`src/rtl/serial_subtractor.sv`:
```
// Bit-serial two's-complement subtractor: DIFF = A - B, LSB first, one bit per clock.
// Optional signed-overflow output (port ovf) is built when SUB_OVF_EN is defined.
//
// state | meaning
// IDLE  | waiting for start; result outputs hold the last completed operation
// SHIFT | one operand bit pair consumed per clock through the full-subtractor cell
// DONE  | one-cycle done pulse; result outputs were updated on the entering edge
module serial_subtractor #(
  parameter int WIDTH = 8
) (
  input  logic             clk,
  input  logic             rst_n,
  input  logic             start,
  input  logic [WIDTH-1:0] a,
  input  logic [WIDTH-1:0] b,
  output logic             busy,
  output logic             done,
  output logic [WIDTH-1:0] diff,
  output logic             borrow_out,
  output logic             zero
`ifdef SUB_OVF_EN
  ,
  output logic             ovf
`endif
);

  localparam int CW = (WIDTH > 1) ? $clog2(WIDTH) : 1;
  localparam logic [CW-1:0] LAST = CW'(WIDTH - 1);

  typedef enum logic [1:0] {
    IDLE  = 2'd0,
    SHIFT = 2'd1,
    DONE  = 2'd2
  } state_t;

  state_t state, state_nxt;

  logic [WIDTH-1:0] a_sr;
  logic [WIDTH-1:0] b_sr;
  logic             bin;
  logic [CW-1:0]    cnt;
  logic             accept;
  logic             last_bit;
  logic             d_bit;
  logic             bout;
  logic [WIDTH-1:0] res_final;

`ifdef SUB_OVF_EN
  logic a_msb;
  logic b_msb;
`endif

  assign accept    = (state == IDLE) && start;
  assign last_bit  = (cnt == LAST);

  // full-subtractor cell
  assign d_bit     = a_sr[0] ^ b_sr[0] ^ bin;
  assign bout      = (~a_sr[0] & b_sr[0]) | (~(a_sr[0] ^ b_sr[0]) & bin);

  // the minuend register doubles as the result register: each consumed
  // minuend bit frees the MSB slot that receives the new difference bit
  assign res_final = {d_bit, a_sr[WIDTH-1:1]};

  always_ff @(posedge clk or negedge rst_n) begin
    if (!rst_n) begin
      state <= IDLE;
    end else begin
      state <= state_nxt;
    end
  end

  always_comb begin
    state_nxt = state;
    case (state)
      IDLE:    if (start) state_nxt = SHIFT;
      SHIFT:   if (last_bit) state_nxt = DONE;
      DONE:    state_nxt = IDLE;
      default: state_nxt = IDLE;
    endcase
  end

  always_comb begin
    busy = (state == SHIFT);
    done = (state == DONE);
  end

  always_ff @(posedge clk or negedge rst_n) begin
    if (!rst_n) begin
      a_sr       <= '0;
      b_sr       <= '0;
      bin        <= 1'b0;
      cnt        <= '0;
      diff       <= '0;
      borrow_out <= 1'b0;
      zero       <= 1'b0;
    end else if (accept) begin
      a_sr <= a;
      b_sr <= b;
      bin  <= 1'b0;
      cnt  <= '0;
    end else if (state == SHIFT) begin
      a_sr <= res_final;
      b_sr <= {1'b0, b_sr[WIDTH-1:1]};
      bin  <= bout;
      cnt  <= cnt + CW'(1);
      if (last_bit) begin
        diff       <= res_final;
        borrow_out <= bout;
        zero       <= ~|res_final;
      end
    end
  end

`ifdef SUB_OVF_EN
  // overflow only when operand signs differ and the result sign differs from A
  always_ff @(posedge clk or negedge rst_n) begin
    if (!rst_n) begin
      a_msb <= 1'b0;
      b_msb <= 1'b0;
      ovf   <= 1'b0;
    end else if (accept) begin
      a_msb <= a[WIDTH-1];
      b_msb <= b[WIDTH-1];
    end else if ((state == SHIFT) && last_bit) begin
      ovf <= (a_msb ^ b_msb) & (a_msb ^ d_bit);
    end
  end
`endif

endmodule

```
`config.mk`:
```
export PLATFORM = asap7
export DESIGN_NAME = serial_subtractor
export DESIGN_NICKNAME = d
export VERILOG_FILES = /design/src/rtl/serial_subtractor.sv
export SDC_FILE = /design/constraint.sdc
export NUM_CORES = 1
export LEC_CHECK = 0
export ABC_CLOCK_PERIOD_IN_PS = 151
export BUFFER_PORTS_ARGS = -buffer_cell BUFx4_ASAP7_75t_R
export CORE_MARGIN = 1.5
export CORE_UTILIZATION = 50
export CORNER = BC
export CTS_CLUSTER_DIAMETER = 15
export DETAILED_ROUTE_END_ITERATION = 6
export GPL_ROUTABILITY_DRIVEN = 0
export HOLD_SLACK_MARGIN = 12.0
export PLACE_DENSITY = 0.76
export RECOVER_POWER = 50
export SLEW_MARGIN = 25
export SYNTH_ARGS = -nofsm -noshare
export SYNTH_HDL_FRONTEND = slang
export SYNTH_SLANG_ARGS = --single-unit
```
`constraint.sdc`:
```
# times in ps, capacitances in fF
create_clock -name clk -period 151 [get_ports clk]
set_input_delay 7.55 -clock clk [delete_from_list [all_inputs] [get_ports clk]]
set_output_delay 7.55 -clock clk [all_outputs]
set_load 10 [all_outputs]
```
### Word level (Yosys, flattened, before mapping)

Cells that the tools add are included.

* bits in registers: 32
* input bits: 19
* output and inout bits: 12
* logic and storage cells: 40

* $add $sub $neg: 1
* equal/unequal tests: 5
* muxes and demuxes: 11
* bitwise logic cells: 8
* reduce and logical (&&, ||, !) cells: 7

Operators by type and width (number)
* $mux 8: 4
* $reduce_or 8->1: 1
* $mux 3: 2
* $mux 2: 2
* $pmux 2 s2: 1
* $add 3x1->3 const B: 1
* $eq 3x3->1 const B: 1
* $not 1->1: 3
* $reduce_and 3->1: 1
* $and 1x1->1: 2
* $eq 2x1->1 const B: 1
* $eq 2x2->1 const B: 1
* $logic_not 2->1: 1
* $mux 1: 2
* $ne 2x1->1 const B: 1
* $ne 2x2->1 const B: 1
* $reduce_and 2->1: 1
* $reduce_bool 2->1: 1
* $xor 1x1->1: 2
* $logic_and 1x1->1: 1
* $logic_not 1->1: 1
* $or 1x1->1: 1

### Longest topological paths before layout

Gate-level depths: netlist of run 1.

* word-level depth: 6
* depth in mapped cells: 6
* mapped depth without buffers: 6

### Worst setup path before layout of run 1

OpenSTA, ideal clock, no wires.

* kind: reg-to-reg
* start point: reg b_sr[0]
* end point: reg zero
* library setup time: 14.8 ps
* arrival: 156.0 ps
* required time: 136.2 ps
* path slack: -19.8 ps
* cell stages (with the launch flop): 7
* path buffers: 0
* period minus slack after synthesis: 170.8 ps
* cells stage by stage: DFFASRHQNx1 INVx1 FAx1 INVx1 AND4x1 AO21x1 OA21x2

* word-level cells in the longest chain between the ends: 4

Ends and longest elaborated chain
* start, declared: RTL line 39 `logic [WIDTH-1:0] b_sr;`
* start signal, assigned: RTL line 103 `b_sr <= {1'b0, b_sr[WIDTH-1:1]};`
* $xor 1x1->1 (2 in a row): RTL line 57 `assign d_bit = a_sr[0] ^ b_sr[0] ^ bin;`
* net d_bit: RTL line 44 `logic d_bit;`
* $reduce_or 8->1: RTL line 109 `zero <= ~|res_final;`
* $logic_not 1->1: RTL line 109
* end signal, assigned: RTL line 109
* end, declared: RTL line 20 `output logic zero`

The timed path passes the listed nets, and every way through them passes these cells.
A chain may end at the register's enable or synchronous reset.

### Worst setup path in the final report of run 1

* start point: reg bin
* end point: reg zero

* word-level cells in the longest chain between the ends: 3

Ends and longest elaborated chain
* start, declared: RTL line 40 `logic bin;`
* start signal, assigned: RTL line 104 `bin <= bout;`
* $xor 1x1->1: RTL line 57
* net d_bit: RTL line 44
* $reduce_or 8->1: RTL line 109
* $logic_not 1->1: RTL line 109

The timed path passes the listed nets, and every way through them passes these cells.

==> impl_metrics.csv, run 1 <==
group,metric,value,unit
outcome,outcome,"finished with violations",
outcome,violations,"negative setup slack",
drt,drt_iter0_drc,13,
power_and_ir_drop,peakVddDrop,11200,uV
clock_tree,cts_made_buffers,5,
drt,drtPass1Iterations,3,
critical_path,rr_worst_depth,7,
yosys,syn_area_per_cell,0.152,um^2
clock_tree,clk_latency,38,ps
floorplanning,dieArea,96.3,um^2
clock_tree,cts_tree,"built",
critical_path,ff2ff_setup_slack,-39,ps
job,max_cap_viol_count,0,
sta,whs,14.2,ps
power_and_ir_drop,p_leak,21.0,nW
critical_path,rr_endpoint,"zero",
drt,antenna_left,0,
critical_path,slowest_stage,"DFFASRHQNx1",
clock_tree,clock-sinks,32,
floorplanning,io_pins,31,
yosys,ys.flop_type,"DFFASRHQNx1",
critical_path,critPathKind,"flip-flop to flip-flop",
yosys,synth_top_area_share,52.2,%
global_route,gr-total-overflow,0,
yosys,ys_seq_elements,32,
floorplanning,initial_core_util,53.1,%
global_route,grt_usage,7.44,%
clock_tree,cts_max_level,2,
drt,post-route-drc-count,0,
yosys,yosysSeqAreaShare,52.2,%
critical_path,worstPathCellList,"INVx1 -> FAx1 -> BUFx3 -> INVx1 -> AND4x1 -> AO21x1 -> OA21x2",
sta,grt_setup_unrepaired,"yes",
critical_path,crit_path_max_incr_delay,47,ps
critical_path,required,175,ps
sta,timing.final.ws_setup,-38.6,ps
clock_tree,root_buffer,"BUFx2",
global_route,grt_pass1_wl,926,um
critical_path,crit_path_frequent_cell,"INVx1",
critical_path,worstSetupEndpoint,"zero",
placement,dp.cells,277,
critical_path,cp_max_fo,2,
yosys,synthArstFlopShare,100,%
sta,fin_crit,190,ps
sta,slew_violations,0,
yosys,syn-cell-area,23.2,um^2
final_layout,nets,314,
final_layout,drive_gt1_share,50.2,%
worst_hold_path,hold_class,"primary input to flip-flop",
placement,portBuffers,30,
floorplanning,fp.dieW,9.82,um
yosys,yosysTopAreaCell,"DFFASRHQNx1",
yosys,yosys_warnings,1,
critical_path,timing.critical_path.from,"bin",
power_and_ir_drop,powerDensity,61100,mW/mm^2
critical_path,critPathCaptureType,"flip-flop",
critical_path,crit_arrival,214,ps
drt,m4WireLength,55,um
critical_path,r2r-start,"bin",
final_layout,stdcell_count,343,
drt,m2_length,179,um
floorplanning,core,43.7,um^2
yosys,yosys.cell_types.count,24,
yosys,synthCells,153,
drt,wire_per_inst,1.73,um
floorplanning,die_h,9.82,um
drt,routed_wl,592,um
critical_path,cp-start-kind,"flip-flop",
sta,slew-limit-headroom,66.3,%
drt,vias,2019,
sta,skew,3.05,ps
global_route,grt_pass1_vias,1978,
global_route,grt_max_degree,33,
sta,max_freq,5270,MHz
sta,tightest_slew,108,ps
yosys,synth.area.top_cells,"DFFASRHQNx1 (52%), AO21x1 (6.8%), AND3x1 (6.0%), AOI211x1 (6.0%), AOI21x1 (5.5%)",
drt,vias_per_cell,5.89,
final_layout,diodes,0,
placement,hpwl,349,um
clock_tree,clk_pin_slew,23,ps
clock_tree,clock_path_buffers,2,
floorplanning,num_rows,24,
drt,m3_length,343,um
sta,hold_viol,0,
sta,finalSetupViolCount,18,
sta,period_share,126,%
final_layout,area_growth,60.6,%
## critical path, delay by kind of cell (launching register included)
kind,cells,cell delay (ps)
buffers and inverters,3,35
AOI/OAI and AO/OA,2,29
and+or+nand+nor,1,22
DFF,1,47
adders and majority gates,1,43
## synthesized netlist by cell type (3+ instances only)
cell type	n
INVx2	3
OR3x1	4
AOI211x1	8
INVx1	23
OA21x2	4
AO222x2	3
NOR2x1	4
DFFASRHQNx1	32
AOI21x1	11
BUFx2	4
AO21x1	18
AND3x1	16
AND2x2	7
## cells by family after synthesis
family                     synth area share [%]
DFF                                        52.2
buffers and inverters                      7.72
AOI/OAI and AO/OA                          23.4
adders and majority gates                 0.879
other                                     0.188
and+or+nand+nor                            15.6
## stage by stage
step	utilization [%]	total power, W	TNS (ps)	area (um^2)	setup WS (ps)
floorplan	-	0.00160	-73.9	25.0	-18.5
global placement	71.1	0.00188	-30.3	31.1	-26.6
detailed placement	71.1	0.00190	-41.8	31.1	-31.3
CTS	83.7	0.00221	-135	36.6	-34.2
global route	85.3	0.00234	-258	37.3	-44.8
finish	85.3	0.00228	-178	37.3	-38.6
## timing repair
item,4_1_cts,5_1_grt
endpoints found under the hold margin,48,3
resized for setup,19,7
endpoints found under the setup margin,25,28
hold buffers,47,1
pin swaps,5,11
setup buffers,6,3
cloned,2,0
## layout by cell type (no fill, tap or decap), types with 3 or more instances in the layout
master / count
AND2x4: 7
AND3x1: 15
AO21x1: 17
AO222x2: 3
AOI211x1: 8
AOI21x1: 11
BUFx2: 56
BUFx3: 20
BUFx4: 28
BUFx6f: 11
DFFASRHQNx1: 32
INVx1: 21
INVx2: 3
NAND2x2: 3
OA21x2: 4
OR3x1: 4
TIEHIx1: 32
## layout make-up
cell class,count,area (um^2)
Inverter,26,1.30
Multi-Input combinational cell,87,10.1
Clock buffer,8,0.685
Fill cell,163,6.43
Timing Repair Buffer,110,10.3
Sequential cell,32,12.1
Tap cell,48,1.40
Tie cell,32,1.40
## where the power goes
| part | internal, W | switching [W] |
|---|---|---|
| logic | 0.000702 | 0.000674 |
| clock network | 0.0000910 | 0.000111 |
| registers | 0.000558 | 0.000141 |
## state kept, by name, summed over array words and instances, names as in the netlist
signal and count:
state 2, zero 1, a_sr 8, b_sr 8, bin 1, cnt 3
diff 8, borrow_out 1
## routing by layer
metal / vias up / part of all wire [%] / track usage, %
M4: 20 / 9.3 / 2.66
M7: - / 0 / 0
M2: 1095 / 30 / 14.4
M5: 0 / 2.4 / 1.98
M3: 144 / 58 / 16.7
M6: 0 / 0 / 0
M1: 760 / - / -
## worst min path at each step
stage / to / depth (start not counted) / from / slack (ps)
after floorplan: a_sr[0] / 0 / rst_n / -9
after global placement: b_sr[5] / 1 / rst_n / 19
after CTS: b_sr[7] / 3 / rst_n / 14
final: cnt[2] / 5 / start / 14
after detailed placement: b_sr[7] / 1 / rst_n / 20
after global routing: b_sr[0] / 4 / b[0] / 13
No activity file was read; power rests on OpenSTA's default activity.
==> run 2, diff against run 1 <==
--- a/config.mk
+++ b/config.mk
@@ -5,16 +5,16 @@
 export SDC_FILE = /design/constraint.sdc
 export NUM_CORES = 1
 export LEC_CHECK = 0
-export ABC_CLOCK_PERIOD_IN_PS = 151
+export ABC_CLOCK_PERIOD_IN_PS = 180
 export BUFFER_PORTS_ARGS = -buffer_cell BUFx4_ASAP7_75t_R
 export CORE_MARGIN = 1.5
-export CORE_UTILIZATION = 50
+export CORE_UTILIZATION = 56
 export CORNER = BC
 export CTS_CLUSTER_DIAMETER = 15
 export DETAILED_ROUTE_END_ITERATION = 6
 export GPL_ROUTABILITY_DRIVEN = 0
 export HOLD_SLACK_MARGIN = 12.0
-export PLACE_DENSITY = 0.76
+export PLACE_DENSITY = 0.81
 export RECOVER_POWER = 50
 export SLEW_MARGIN = 25
 export SYNTH_ARGS = -nofsm -noshare
==> constraint.sdc (replaced) <==
# times in ps, capacitances in fF
create_clock -name clk -period 180 [get_ports clk]
set_input_delay 9 -clock clk [delete_from_list [all_inputs] [get_ports clk]]
set_output_delay 9 -clock clk [all_outputs]
set_load 10 [all_outputs]
==> run 2 against run 1 <==
The flow still finishes with violations (negative setup slack); sequential cell count unchanged; die area is 7.5% lower; global-route usage fell by 0.73 points; register-to-register slack improved by 35 ps.
==> impl_metrics.csv, run 2 (same netlist as run 1, synthesis figures left out) <==
group,metric,value,unit
outcome,outcome,"finished with violations",
outcome,violations,"negative setup slack",
sta,hold_viol,0,
critical_path,required,205,ps
sta,timing.final.ws_setup,-4.03,ps
clock_tree,clk_pin_slew,22,ps
power_and_ir_drop,powerDensity,51000,mW/mm^2
critical_path,critPathCaptureType,"flip-flop",
floorplanning,die_h,9.44,um
critical_path,r2r-start,"bin",
drt,drtPass1Iterations,3,
job,max_cap_viol_count,0,
sta,max_freq,5430,MHz
power_and_ir_drop,p_comb_share,55.7,%
final_layout,nets,286,
critical_path,cp_max_fo,3,
sta,tightest_slew,102,ps
power_and_ir_drop,peakVddDrop,16200,uV
clock_tree,clock_path_buffers,2,
global_route,grt_pass1_wl,771,um
drt,antenna_left,0,
floorplanning,io_pins,31,
sta,grt_setup_unrepaired,"yes",
final_layout,drive_gt1_share,42.1,%
global_route,grt_usage,6.72,%
critical_path,crit_arrival,209,ps
floorplanning,dieArea,89.1,um^2
floorplanning,initial_core_util,58.2,%
power_and_ir_drop,switchingPower,0.000706,W
critical_path,worstPathCellList,"INVx2 -> FAx1 -> INVx1 -> AND4x1 -> AO21x1 -> OA21x2",
sta,slew_violations,0,
critical_path,rr_endpoint,"zero",
clock_tree,root_buffer,"BUFx2",
power_and_ir_drop,power_frac_clock,10.0,%
sta,period_share,102,%
placement,dp.cells,260,
critical_path,crit_path_max_incr_delay,51,ps
floorplanning,fp.dieW,9.44,um
floorplanning,num_rows,23,
global_route,gr-total-overflow,0,
clock_tree,cts_max_level,2,
global_route,grt_max_degree,33,
drt,m4WireLength,45,um
drt,post-route-drc-count,0,
power_and_ir_drop,internal_power,0.000982,W
critical_path,cp-start-kind,"flip-flop",
critical_path,rr_worst_depth,6,
sta,finalSetupViolCount,1,
sta,slew-limit-headroom,68.2,%
drt,drt_iter0_drc,22,
drt,vias_per_cell,5.74,
power_and_ir_drop,sw_frac_of_total,41.8,%
final_layout,fin_util,82.9,%
drt,m2_length,152,um
power_and_ir_drop,p_leak,16.0,nW
final_layout,design_area,33.1,um^2
drt,vias,1792,
sta,whs,12.8,ps
final_layout,top_regs,"a_sr (8), b_sr (8), diff (8)",
clock_tree,cts_made_buffers,5,
final_layout,diodes,0,
placement,portBuffers,30,
critical_path,slowest_stage,"FAx1",
clock_tree,clock-sinks,32,
final_layout,stdcell_count,312,
placement,hpwl,328,um
clock_tree,cts_tree,"built",
final_layout,mostFrequentLayoutCells,"BUFx2 (49), DFFASRHQNx1 (32), TIEHIx1 (32), BUFx4 (30), INVx1 (22)",
power_and_ir_drop,sequentialPowerShare,34.3,%
final_layout,fillers,175,
critical_path,ff2ff_setup_slack,-4,ps
placement,placed_area,29.1,um^2
sta,fin_crit,184,ps
sta,skew,3.27,ps
clock_tree,clk_latency,37,ps
drt,m3_length,249,um
placement,place_ws,-1.01,ps
worst_hold_path,hold_class,"primary input to asynchronous set/reset pin",
critical_path,critPathKind,"flip-flop to flip-flop",
floorplanning,core,39.9,um^2
global_route,grt_pass1_vias,1734,
drt,wire_per_inst,1.50,um
final_layout,final_common_cell,"BUFx2",
final_layout,area_growth,42.5,%
drt,routed_wl,469,um
critical_path,crit_family,"adder cells",
critical_path,path_buf_inv,2,
==> run 2: worst max-delay path by stage <==
stage / cells past startpoint / endpoint / slack, ps / from
2_1_floorplan: 6 / zero / 9 / b_sr[0]
3_3_place_gp: 6 / zero / 6 / b_sr[0]
4_1_cts: 6 / zero / -3 / bin
6_report: 6 / zero / -4 / bin
3_5_place_dp: 6 / zero / -1 / b_sr[0]
5_1_grt: 6 / zero / -8 / bin
==> run 2: worst reg2reg max path, delay by kind of cell, from the launching register on <==
kind / cells / stage delay (ps)
and+or+nand+nor: 1 / 22
adders and majority gates: 1 / 51
buffers and inverters: 2 / 22
AOI/OAI and AO/OA: 2 / 28
DFF: 1 / 48
==> run 2: final cells by class <==
cell class / count / area (um^2) / area share [%]
inverter: 26 / 1.20 / 3.61
multi-input combinational: 87 / 9.26 / 28.0
sequential: 32 / 12.1 / 36.7
tap: 46 / 1.34 / 4.05
tie: 32 / 1.40 / 4.23
clock buffer: 7 / 0.671 / 2.03
timing repair buffer: 82 / 7.10 / 21.5
==> run 2: timing repair <==
item                       CTS  global route
pin swaps                    2             0
gates resized for setup      1             0
setup buffers                1             2
setup endpoints to repair    2             3
hold endpoints to repair    48             6
hold buffers                37             6
==> run 2: metrics by stage <==
stage,setup TNS (ps),total power [W]
finish,-4.03,0.00169
global route,-8.38,0.00174
CTS,-3.39,0.00168
detailed placement,-1.01,0.00148
global placement,0,0.00146
floorplan,0,0.00130
==> run 2: power groups by stage <==
stage | Clock [W] | Sequential (W) | Combinational (W)
after floorplan | 0 | 0.000572 | 0.000732
after global placement | 0 | 0.000583 | 0.000882
after detailed placement | 0 | 0.000586 | 0.000892
after CTS | 0.000168 | 0.000578 | 0.000932
after global routing | 0.000177 | 0.000585 | 0.000974
final | 0.000169 | 0.000579 | 0.000941
==> run 2: layer usage <==
| layer | vias to the layer above | global-route usage (%) | share of wire, % |
|---|---|---|---|
| M3 | 115 | 14.2 | 53 |
| M4 | 23 | 3.17 | 9.6 |
| M2 | 951 | 13.1 | 32 |
| M1 | 703 | - | - |
| M5 | 0 | 2.29 | 4.5 |
| M7 | - | 0 | 0 |
| M6 | 0 | 0 | 0 |
